<file path="config.mk">
export PLATFORM = asap7
export DESIGN_NAME = stim_sweep
export DESIGN_NICKNAME = d
export VERILOG_FILES = /design/src/rtl/stim_sweep.sv
export SDC_FILE = /design/constraint.sdc
export NUM_CORES = 1
export LEC_CHECK = 0
export BUFFER_PORTS_ARGS = -buffer_cell BUFx4_ASAP7_75t_R
export CAP_MARGIN = 20
export CORE_UTILIZATION = 50
export CORNER = BC
export DETAILED_ROUTE_END_ITERATION = 6
export PLACE_DENSITY_LB_ADDON = 0.05
export SYNTH_ARGS = -nofsm -noshare
export SYNTH_HDL_FRONTEND = slang
export SYNTH_SLANG_ARGS = --single-unit
</file>
<file path="constraint.sdc">
# times in ps, capacitances in fF
create_clock -name clk -period 920 [get_ports clk]
set_input_delay 230 -clock clk [delete_from_list [all_inputs] [get_ports clk]]
set_output_delay 230 -clock clk [all_outputs]
set_load 5 [all_outputs]
</file>
<file path="src/rtl/stim_sweep.sv">
// rtl/stim_sweep.sv - operand sweep driver: manual, auto-up, ping-pong and button-step modes
// Issues operands over a valid/ready request channel and captures one result per operand.
module stim_sweep #(
  parameter int N    = 16,
  parameter int MAXV = 24,
  parameter int DIVW = 27,
  parameter int SELW = 5
) (
  input  logic            clk,
  input  logic            nrst,
  input  logic [1:0]      mode,
  input  logic [SELW-1:0] sel,
  input  logic            step,
  output logic            req_valid,
  input  logic            req_ready,
  output logic [N-1:0]    req_data,
  input  logic            resp_valid,
  output logic            resp_ready,
  input  logic [N-1:0]    resp_data,
  output logic [N-1:0]    out_data,
  output logic [N-1:0]    out_operand,
  output logic            busy,
  output logic            miss
);

  typedef enum logic [1:0] {S_IDLE, S_REQ, S_WAIT} state_t;

  localparam logic [1:0]      MODE_MAN  = 2'd0;
  localparam logic [1:0]      MODE_UP   = 2'd1;
  localparam logic [1:0]      MODE_PING = 2'd2;
  localparam logic [1:0]      MODE_STEP = 2'd3;
  localparam logic [N-1:0]    MAX_A     = N'(MAXV);
  localparam logic [N-1:0]    ONE       = N'(1);
  localparam logic [DIVW-1:0] DIV_ONE   = DIVW'(1);

  state_t          state_q, state_d;
  logic [N-1:0]    a_q, a_d;
  logic            dir_q, dir_d;          // 0 = up, 1 = down
  logic [DIVW-1:0] div_q, div_d;
  logic [1:0]      mode_q;
  logic [2:0]      sync_q;
  logic [N-1:0]    req_data_q, req_data_d;
  logic [N-1:0]    out_data_q, out_data_d;
  logic [N-1:0]    out_operand_q, out_operand_d;
  logic            miss_q, miss_d;

  logic [N-1:0]    sel_ext, a_inc, a_dec, nxt_a;
  logic            nxt_dir, mode_chg, auto_mode, tick, step_evt, man_evt, auto_evt, idle, launch;

  // sync_q[1:0] is the synchronizer; sync_q[2] only remembers the previous level for edge detect
  assign step_evt  = sync_q[1] & ~sync_q[2];
  assign mode_chg  = (mode != mode_q);
  assign auto_mode = (mode_q == MODE_UP) || (mode_q == MODE_PING);
  assign tick      = auto_mode && (div_q == '0);
  assign sel_ext   = N'(sel);
  assign a_inc     = a_q + ONE;
  assign a_dec     = a_q - ONE;
  assign idle      = (state_q == S_IDLE);
  assign man_evt   = (mode_q == MODE_MAN) && (sel_ext != a_q) && (sel_ext <= MAX_A) && !mode_chg;
  // Events are dropped on the cycle a new mode is being taken so they never mix old and new modes
  assign auto_evt  = (tick || ((mode_q == MODE_STEP) && step_evt)) && !mode_chg;

  always_comb begin
    nxt_a   = a_q;
    nxt_dir = dir_q;
    case (mode_q)
      MODE_PING: begin
        if (!dir_q) begin
          if (a_q == MAX_A) begin
            nxt_dir = 1'b1;
            nxt_a   = (MAX_A == '0) ? '0 : a_dec;
          end else begin
            nxt_a   = a_inc;
            nxt_dir = (a_inc == MAX_A);
          end
        end else begin
          if (a_q == '0) begin
            nxt_dir = 1'b0;
            nxt_a   = (MAX_A == '0) ? '0 : a_inc;
          end else begin
            nxt_a   = a_dec;
            nxt_dir = (a_dec != '0);
          end
        end
      end
      default: nxt_a = (a_q == MAX_A) ? '0 : a_inc;
    endcase
  end

  always_comb begin
    state_d       = state_q;
    a_d           = a_q;
    dir_d         = dir_q;
    div_d         = auto_mode ? (div_q + DIV_ONE) : '0;
    req_data_d    = req_data_q;
    out_data_d    = out_data_q;
    out_operand_d = out_operand_q;
    miss_d        = miss_q;
    launch        = 1'b0;

    if (idle) begin
      if (man_evt) begin
        a_d    = sel_ext;
        launch = 1'b1;
      end else if (auto_evt) begin
        a_d    = nxt_a;
        dir_d  = nxt_dir;
        launch = 1'b1;
      end
    end else if (auto_evt) begin
      miss_d = 1'b1;
    end

    case (state_q)
      S_IDLE: if (launch) begin
        state_d    = S_REQ;
        req_data_d = a_d;
      end
      S_REQ:  if (req_ready) state_d = S_WAIT;
      S_WAIT: if (resp_valid) begin
        out_data_d    = resp_data;
        out_operand_d = req_data_q;
        state_d       = S_IDLE;
      end
      default: state_d = S_IDLE;
    endcase

    if (mode_chg) begin
      miss_d = 1'b0;
      dir_d  = 1'b0;
      div_d  = '0;
    end
  end

  always_ff @(posedge clk or negedge nrst) begin
    if (!nrst) begin
      state_q       <= S_IDLE;
      a_q           <= '0;
      dir_q         <= 1'b0;
      div_q         <= '0;
      mode_q        <= MODE_MAN;
      sync_q        <= '0;
      req_data_q    <= '0;
      out_data_q    <= '0;
      out_operand_q <= '0;
      miss_q        <= 1'b0;
    end else begin
      state_q       <= state_d;
      a_q           <= a_d;
      dir_q         <= dir_d;
      div_q         <= div_d;
      mode_q        <= mode;
      sync_q        <= {sync_q[1:0], step};
      req_data_q    <= req_data_d;
      out_data_q    <= out_data_d;
      out_operand_q <= out_operand_d;
      miss_q        <= miss_d;
    end
  end

  assign req_valid   = (state_q == S_REQ);
  assign resp_ready  = (state_q == S_WAIT);
  assign busy        = (state_q != S_IDLE);
  assign req_data    = req_data_q;
  assign out_data    = out_data_q;
  assign out_operand = out_operand_q;
  assign miss        = miss_q;

endmodule

</file>
Yosys cells after proc, flatten, opt, wreduce, memory -nomap -nowiden
Cells that the tools add are included.
{"block": "totals", "out_inout_bits": 52, "ff_bits": 100, "in_bits": 28, "wordCells": 81}
{"block": "classes", "reduce_logical": 23, "eq_ne": 14, "n_mux": 28, "addsub": 3, "n_lt_le_gt_ge": 1, "bitwise": 2}
{"cell": "two-way mux 16 bit", "n": 8}
{"cell": "two-way mux 27 bit", "n": 2}
{"cell": "equality test 16 x 5 -> 1 bit, second input constant", "n": 2}
{"cell": "adder 27 x 1 -> 27 bit, second input constant", "n": 1}
{"cell": "zero test 27 bit", "n": 1}
{"cell": "adder 16 x 1 -> 16 bit, second input constant", "n": 1}
{"cell": "zero test 16 bit", "n": 1}
{"cell": "inequality test 5 x 16 -> 1 bit", "n": 1}
{"cell": "nonzero test 16 bit", "n": 1}
{"cell": "subtractor 16 x 1 -> 16 bit, second input constant", "n": 1}
{"cell": "two-way mux 1 bit", "n": 14}
{"cell": "nonzero test 2 bit", "n": 4}
{"cell": "equality test 2 bit, second input constant", "n": 3}
{"cell": "logical AND 1 bit", "n": 6}
{"cell": "two-way mux 2 bit", "n": 3}
{"cell": "inequality test 2 bit, second input constant", "n": 3}
{"cell": "one-hot mux 2 bit (3 select lines)", "n": 1}
{"cell": "AND reduction 2 bit", "n": 3}
{"cell": "less-or-equal comparator 5 bit, second input constant", "n": 1}
{"cell": "equality test 2 x 1 -> 1 bit, second input constant", "n": 2}
{"cell": "zero test 2 bit", "n": 2}
{"cell": "inequality test 2 x 1 -> 1 bit, second input constant", "n": 2}
{"cell": "AND reduction 4 bit", "n": 1}
{"cell": "AND reduction 3 bit", "n": 1}
{"cell": "other kinds (5)", "n": 6}

Logic depth before layout (Yosys ltp)
Gate-level depths: netlist of run 1.
{"block": "depth", "depth_word": 10, "depth_mapped": 9, "mapped_depth_nobuf": 7}

Worst setup path after synthesis of run 1
No wires, ideal clock.
{"block": "synth_timing", "path_type": "input-to-reg", "startpoint": "input port sel[4]", "endpoint": "register req_data_q[10], in the netlist req_data[10]", "cell_stages": 6, "t_arrival_ps": 388.1, "setup_slack_ps": 516.4, "path_buffers": 1, "setup_time_ps": 15.5, "cell_sequence": "XOR2x2 -> AND5x1 -> AOI221x1 -> OA21x2 -> BUFx2 -> OAI22x1"}
{"block": "synth_via", "elab_chain_cells": 7, "elab_cells_between_ends": 10, "cone_classes": "1 x order compare; 1 x eq/ne; 4 x mux; 4 x reduce/logical"}
{"element": "start: declaration", "line_no": "12", "text": "input logic [SELW-1:0] sel,"}
{"element": "branches (longest 2 deep; another with less-or-equal comparator 5 bit)"}
{"element": "logical AND 1 bit (*) (2 in series)", "line_no": "59", "text": "assign man_evt = (mode_q == MODE_MAN) && (sel_ext != a_q) && (sel_ext <= MAX_A) && !mode_chg;"}
{"element": "two-way mux 1 bit", "line_no": "102", "text": "if (man_evt) begin"}
{"element": "two-way mux 1 bit", "line_no": "101", "text": "if (idle) begin"}
{"element": "AND reduction 2 bit (no source line)"}
{"element": "end signal: assignment", "line_no": "154", "text": "req_data_q <= req_data_d;"}
{"element": "end: declaration", "line_no": "42", "text": "logic [N-1:0] req_data_q, req_data_d;"}
Every way passes the cells marked *.
A chain may end at the register's enable or synchronous reset.

Worst setup path in the final report of run 1
{"block": "layout_timing", "startpoint": "register state_q[0]", "endpoint": "output port busy"}
{"block": "layout_via", "elab_chain_cells": 1}
{"element": "start: declaration", "line_no": "36", "text": "state_t state_q, state_d;"}
{"element": "start signal: assignment", "line_no": "148", "text": "state_q <= state_d;"}
{"element": "nonzero test 2 bit", "line_no": "163", "text": "assign busy = (state_q != S_IDLE);"}
{"element": "end: declaration", "line_no": "22", "text": "output logic busy,"}
Every way passes these cells.

==> impl_results.md, run 1 <==
- Layout overhead on the synthesized area: 18.53%
- Core ar.: roughly 160 um^2
- Post-route DRC: 0
- DR pass1 iterations: 4
- Critical path data arrival time: between 200 and 250 ps
- Post-CTS sizing: 0
- Initial Util: 0.5050
- Crit path max fanout: 19
- DR vias: 5,887
- Share of power burned in the clock network: 0.130
- Xor/xnor share of the synthesized area: 0.05695
- Clock skew: slightly below 4 ps
- Tmin final: between 400 and 500 ps
- H-Tree Depth: 3
- Worst slew margin: 0.2503
- Final wirelength: 1644 um
- Hpwl dp: 1201 um
- Pins over their slew limit: 0
- Clock Tree Buf Depth: 2
- Seq pwr share: 0.363
- Cts hold-fix bufs: 0
- Crit Path Class: register to primary output
- Cell Pwr Density: just over 7000 mW/mm^2
- Hold WC Path Type: register to register
- Slowest-stage cell, CP: INVx1
- Post-DR vias/cell: 7.119
- Number of synthesized register bits: 100
- Post-synthesis compound-gate area fraction: 0.1862
- Final number of hold-violating endpoints: 0
- NumNets Final: 756
- Share of cells above drive strength 1: 0.3015
- Post-synth top flop: DFFASRHQNx1
- Worst Setup Start Kind: register
- Unrepaired setup endpoints after global routing: no
- Asr flop ratio synth: 1.000
- First-pass GRT wire length: 2576 um
- CTS root buf: BUFx4
- CTS clk-pin slew, worst paths: 23 ps
- Synthesis warning total: 1
- IO Port Bufs: approximately 80
- Number of routed nets with antenna violations: 0
- Die width: between 10 and 15 um
- Largest family of logic cells by synthesized area: simple AND/OR/NAND/NOR gates
- P_leak: approximately 0.048 uW
- TritonCTS Buffers: 9
- # Post-CTS Setup Buffers: 0
- Row cnt: 47
- Vias in the first global route: roughly 5,100
- Outcome: complete, no violations
- Gate Count Post-Synth: 570
- Die Footprint: 218.4 um^2
- Clk sink count: 100
- Post-synth cell types: 33
- Combinational share of power: 0.507
- CP peak stage delay: 54 ps
- Adder-Cell Fraction of Synth Area: 0
- Final hold slack: 31.36 ps
- Final GP Congestion: roughly 0.61
- Sw power: around 300 uW
- Max frequency: 2.104 GHz
- Final setup vio count: 0
- Syn Std Cell Area: between 80 and 90 um^2
- Synth Area per Inst: 0.1433 um^2
- Slew @ Worst Pin: ~240 ps
- Worst Setup End Kind: primary output
- Sequential area share after synthesis: 0.4642
- WL/cell: 1.988 um
- Die height: roughly 15 um
- Worst-path cell chain: AND2x2 -> INVx1 -> BUFx4
- Final Cycle Share: 0.5166
- Max IR drop VDD: about 1600 uV
- Switching Share: 0.4265
- Later-pin clock latency in the skew report: 51 ps
- Worst endpoint required time: approximately 700 ps
- Gr ovfl total: 0
- Max cap viols: 0
- Total GRT Usage: 0.09238
- Post-synthesis simple-gate area fraction: 0.2239
- P_int: ~400 uW
- Share of the synthesized area in the top cell type: 0.4642
- Synth area leader: DFFASRHQNx1
- Fin Setup TNS: 0 ps
- Antenna cells: 0
- Dominant cells by area after synthesis: DFFASRHQNx1, AND2x2, AND3x1, NAND2x1, AO21x1
- CTS tree: done
- Initial DRC Count: 180
- Largest net degree at the start of global routing: 101
- IO Pins: 80
[logic make-up after synthesis]
logic type / Yosys count
xor+xnor: 29
compound gates: 136
buf+inv: 106
other cells: 1
flops: 100
simple gates: 198
[final timing paths]
path	startpoint	end	slack (ps)	cells after the start
max in group asynchronous	nrst	div_q[23]$_DFF_PN0_	652	1
min reg2reg	sync_q[0]$_DFF_PN0_	sync_q[1]$_DFF_PN0_	31	1
max	state_q[0]$_DFFE_PN0P_	busy	445	3
min	sync_q[0]$_DFF_PN0_	sync_q[1]$_DFF_PN0_	31	1
min in group asynchronous	nrst	out_operand[14]$_DFFE_PN0P_	197	1
max reg2reg	div_q[1]$_DFF_PN0_	div_q[26]$_DFF_PN0_	588	7
[state kept, by name (all words and copies together) (netlist names)]
register	flops
a_q	16
dir_q	1
div_q	27
miss	1
mode_q	2
out_data	16
out_operand	16
req_data	16
state_q	2
sync_q	3
[through the flow]
| step | instances | area (um^2) | setup slack, ps | utilization | power (uW) |
|---|---|---|---|---|---|
| floorplan | 669 | 85.99 | 516.4 | - | 517.1 |
| global placement | 811 | 94.55 | 474.4 | 0.5847 | 612.3 |
| detailed placement | 811 | 94.55 | 469.3 | 0.5847 | 614.7 |
| CTS | 827 | 96.80 | 446.3 | 0.5985 | 704.8 |
| global route | 827 | 96.80 | 436.8 | 0.5985 | 724.2 |
| finish | 827 | 96.80 | 444.7 | 0.5985 | 703.1 |
[power by group through the flow]
stage,sequential (uW),clock [uW],combinational (uW)
floorplan,234,0,284
global placement,259,0,354
detailed placement,259,0,356
CTS,255,93.9,356
global route,258,97.2,368
finish,255,91.7,356
[cells in the final DEF (no fill, tap or decap)]
master	count
AND5x1	9
OA22x2	1
TIEHIx1	100
AND3x1	40
AO22x1	3
INVx4	1
NAND2x1	40
AO33x2	2
INVx1	74
OR2x4	1
CKINVDCx6p67	1
OAI22x1	5
XOR2x2	18
INVx5	1
OR3x1	16
XNOR2x2	11
AOI22x1	1
OA211x2	6
AO21x1	37
OR5x1	8
NOR2x1	9
AO221x1	7
OR4x1	3
AOI21x1	9
OR3x4	4
AND4x1	14
AND2x2	42
CKINVDCx5p33	2
DFFASRHQNx1	100
BUFx3	1
OR2x2	11
OA21x2	28
AOI221x1	3
OAI21x1	19
AO32x1	14
BUFx4	88
AOI211x1	1
INVx3	2
OR3x2	1
[layer usage]
| layer | part of all wire | wire (um) | track usage |
|---|---|---|---|
| M7 | 0 | 0 | 0 |
| M2 | 0.40 | 658 | 0.2387 |
| M4 | 0.13 | 208 | 0.03267 |
| M6 | 0 | 0 | 0 |
| M3 | 0.45 | 738 | 0.1644 |
| M5 | 0.024 | 39 | 0.02191 |
[synth_stat cells (all sizes together), types with 14 or more instances]
cell,instances
AND2,42
AND3,40
AND4,14
AO21,37
AO32,14
BUF,32
DFFASRHQN,100
INV,74
NAND2,40
OA21,28
OAI21,19
OR3,21
XOR2,18
[cell type report]
class	instances	area, um^2
tap	94	2.741
timing repair buffer	80	8.150
tie	100	4.374
clock buffer	9	0.9185
sequential	100	37.91
multi-input combinational	363	38.14
inverter	74	3.237
clock inverter	7	1.327
fill	885	64.92
[worst max-delay path: cells and delay by family (launching register included)]
| family | cells | cell delay (ps) |
|---|---|---|
| AND/OR/NAND/NOR | 1 | 41 |
| flip-flops | 1 | 50 |
| buffers and inverters | 2 | 95 |
No activity file was read; power rests on OpenSTA's default activity.
==> run 2, diff against run 1 <==
ABC_AREA = 1   (was not set)
clock period = 460 ps   (was 920 ps; I/O delays follow)
==> run 2 against run 1 <==
Against the previous run: global-route usage shrank 0.13 points; worst setup slack lost 340 ps; clock skew grew 0.64 ps; synthesized area grew 17%; critical path depth is the same; first-iteration DRC count shrank 12%; die area grew 14%; critical path type unchanged; critical endpoint unchanged; highest routed layer unchanged.
==> impl_results.md, run 2 <==
- Outcome: complete, no violations
- Hpwl dp: 1429 um
- WL/cell: 1.838 um
- Share of cells above drive strength 1: 0.2032
- Clk sink count: 100
- Final GP Congestion: roughly 0.54
- Max cap viols: 0
- Total placed cells including tap cells: 970
- Fin Setup TNS: 0 ps
- Final Cycle Share: 0.7637
- Tmin final: between 300 and 400 ps
- Die width: around 16 um
- Synthesis warning total: 1
- H-Tree Depth: 3
- IO Pins: 80
- Clock Tree Buf Depth: 2
- Number of synthesized register bits: 100
- Final setup vio count: 0
- Cts hold-fix bufs: 0
- P_int: roughly 890 uW
- Final wirelength: between 1500 and 2000 um
- Initial DRC Count: 158
- Tot Pwr: ~1700 uW
- Die Footprint: 249.7 um^2
- Commonest non-fill, non-tap cell in the layout: INVx1
- Pins over their slew limit: 0
- NumNets Final: 909
- Post-synth top flop: DFFASRHQNx1
- Row cnt: 50
- Worst slew margin: 0.2329
- Later-pin clock latency in the skew report: about 50 ps
- First-pass GRT wire length: roughly 3000 um
- Sw power: about 800 uW
- Cell Pwr Density: about 15,000 mW/mm^2
- Post-synth top cells: INVx1, DFFASRHQNx1, NOR2x1
- Dominant cells by area after synthesis: DFFASRHQNx1, NOR2x1, NAND2x1, INVx1, AO21x1
- Sequential area share after synthesis: 0.3980
- Worst hold stages: 1
- Reg area: between 30 and 40 um^2
- Synth area leader: DFFASRHQNx1
- Setup ws final: approximately 110 ps
- Worst Setup End Kind: primary output
- Post-CTS sizing: 0
- TritonCTS Buffers: 9
- Total GRT Usage: 0.09103
- Syn Std Cell Area: ~95 um^2
- Fillers: 1,062
- Post-synth cell types: 39
- Commonest cells after routing, fill and taps aside: INVx1, DFFASRHQNx1, TIEHIx1
- Vias in the first global route: between 5,000 and 6,000
- # Post-CTS Setup Buffers: 0
- DR pass1 iterations: 2
- Number of routed nets with antenna violations: 0
- Hold WC Path Type: register to register
- Critical path data arrival time: 236 ps
- Unrepaired setup endpoints after global routing: no
- Post-DR vias/cell: approximately 6.6
- IO Port Bufs: 79
- DR vias: 6,500
- Initial Util: 0.5124
- Gate Count Post-Synth: between 700 and 800
- Core ar.: 185.9 um^2
- Largest Register: div_q
- Seq pwr share: 0.329
- CTS clk-pin slew, worst paths: between 20 and 25 ps
- Gr ovfl total: 0
- Clock skew: 4.588 ps
- Area of the multi-input gates: 48.43 um^2
- Max reg flops: 27
- Fin cells: 986
- Max frequency: 2.847 GHz
- Asr flop ratio synth: 1.000
- Switching Share: 0.4735
- Worst Setup Start Kind: register
- Worst endpoint required time: between 300 and 400 ps
- Final number of hold-violating endpoints: 0
- Crit path max fanout: 17
- Share of power burned in the clock network: 0.114
- Register-to-Register Path Depth: 11
- Most frequent cell after synthesis: INVx1
- Synth Area per Inst: 0.1317 um^2
- Share of the synthesized area in the top cell type: 0.3980
- CTS root buf: BUFx4
- CTS tree: done
- Layout overhead on the synthesized area: 14.76%
- Largest net degree at the start of global routing: around 100
- P_leak: between 0.05 and 0.06 uW
- Combinational share of power: 0.557
- Crit Path Class: register to primary output
- Dpl ws: around 90 ps
- Max IR drop VDD: about 3900 uV
- Post-route DRC: 0
- Slew @ Worst Pin: ~250 ps
- Die height: 15.80 um
- Antenna cells: 0
-- run 2: changes by cell type after synthesis, moves of 14 or more --
cell,delta
AND2x2,-24
NOR2x1,+87
OA21x2,-20
NAND2x1,+40
OAI21x1,+17
AOI21x1,+26
INVx1,+42
BUFx2,-17
AO21x1,+14
-- run 2: metal layers --
metal / up-vias / wire, um / global-route usage / part of all wire
M7: - / 0 / 0 / 0
M6: 0 / 0 / 0 / 0
M5: 0 / 31 / 0.01768 / 0.017
M4: 37 / 137 / 0.02035 / 0.076
M3: 278 / 863 / 0.1770 / 0.48
M2: 3693 / 779 / 0.2307 / 0.43
M1: 2492 / - / - / -
-- run 2: critical path, stage by stage (launching register included) --
cell and delay (ps):
DFFASRHQNx1 52, AND2x2 43, INVx1 48, BUFx4 35
-- run 2: cell families after synthesis --
| group | Yosys count | share of synthesized area |
|---|---|---|
| xor+xnor | 24 | 0.04041 |
| other cells | 1 | 0.0004592 |
| buf+inv | 155 | 0.09307 |
| flops | 100 | 0.3980 |
| compound gates | 143 | 0.1613 |
| simple gates | 300 | 0.3068 |
-- run 2: layout make-up --
cell class / count / share of cell area
Timing Repair Buffer: 81 / 0.07536
Inverter: 122 / 0.05002
Clock buffer: 12 / 0.01281
Tie cell: 100 / 0.04002
Clock inverter: 4 / 0.005202
Sequential cell: 100 / 0.3468
Multi-Input combinational cell: 467 / 0.4431
Tap cell: 100 / 0.02668
-- run 2: power groups by stage --
stage,Clock [uW],Combinational (uW),Sequential [uW]
final,193,943,557
after CTS,196,947,557
after global placement,0,939,564
after floorplan,0,850,474
after detailed placement,0,945,565
after global routing,204,983,565
-- run 2: per-stage QoR --
stage               utilization  instance area, um^2  hold WS (ps)
CTS                      0.5880                109.3         31.70
floorplan                     -                99.58         30.83
global placement         0.5774                107.3         31.07
global route             0.5880                109.3         32.66
finish                   0.5880                109.3         31.30
detailed placement       0.5774                107.3         31.41
-- run 2: worst paths after layout --
path / slack [ps] / end / from
min: 31 / sync_q[1]$_DFF_PN0_ / sync_q[0]$_DFF_PN0_
max: 109 / busy / state_q[1]$_DFFE_PN0P_
min in group asynchronous: 84 / out_data[2]$_DFFE_PN0P_ / nrst
max reg2reg: 122 / req_data[2]$_DFFE_PN0P_ / a_q[11]$_DFF_PN0_
min reg2reg: 31 / sync_q[1]$_DFF_PN0_ / sync_q[0]$_DFF_PN0_
max in group asynchronous: 303 / dir_q$_DFFE_PN0P_ / nrst
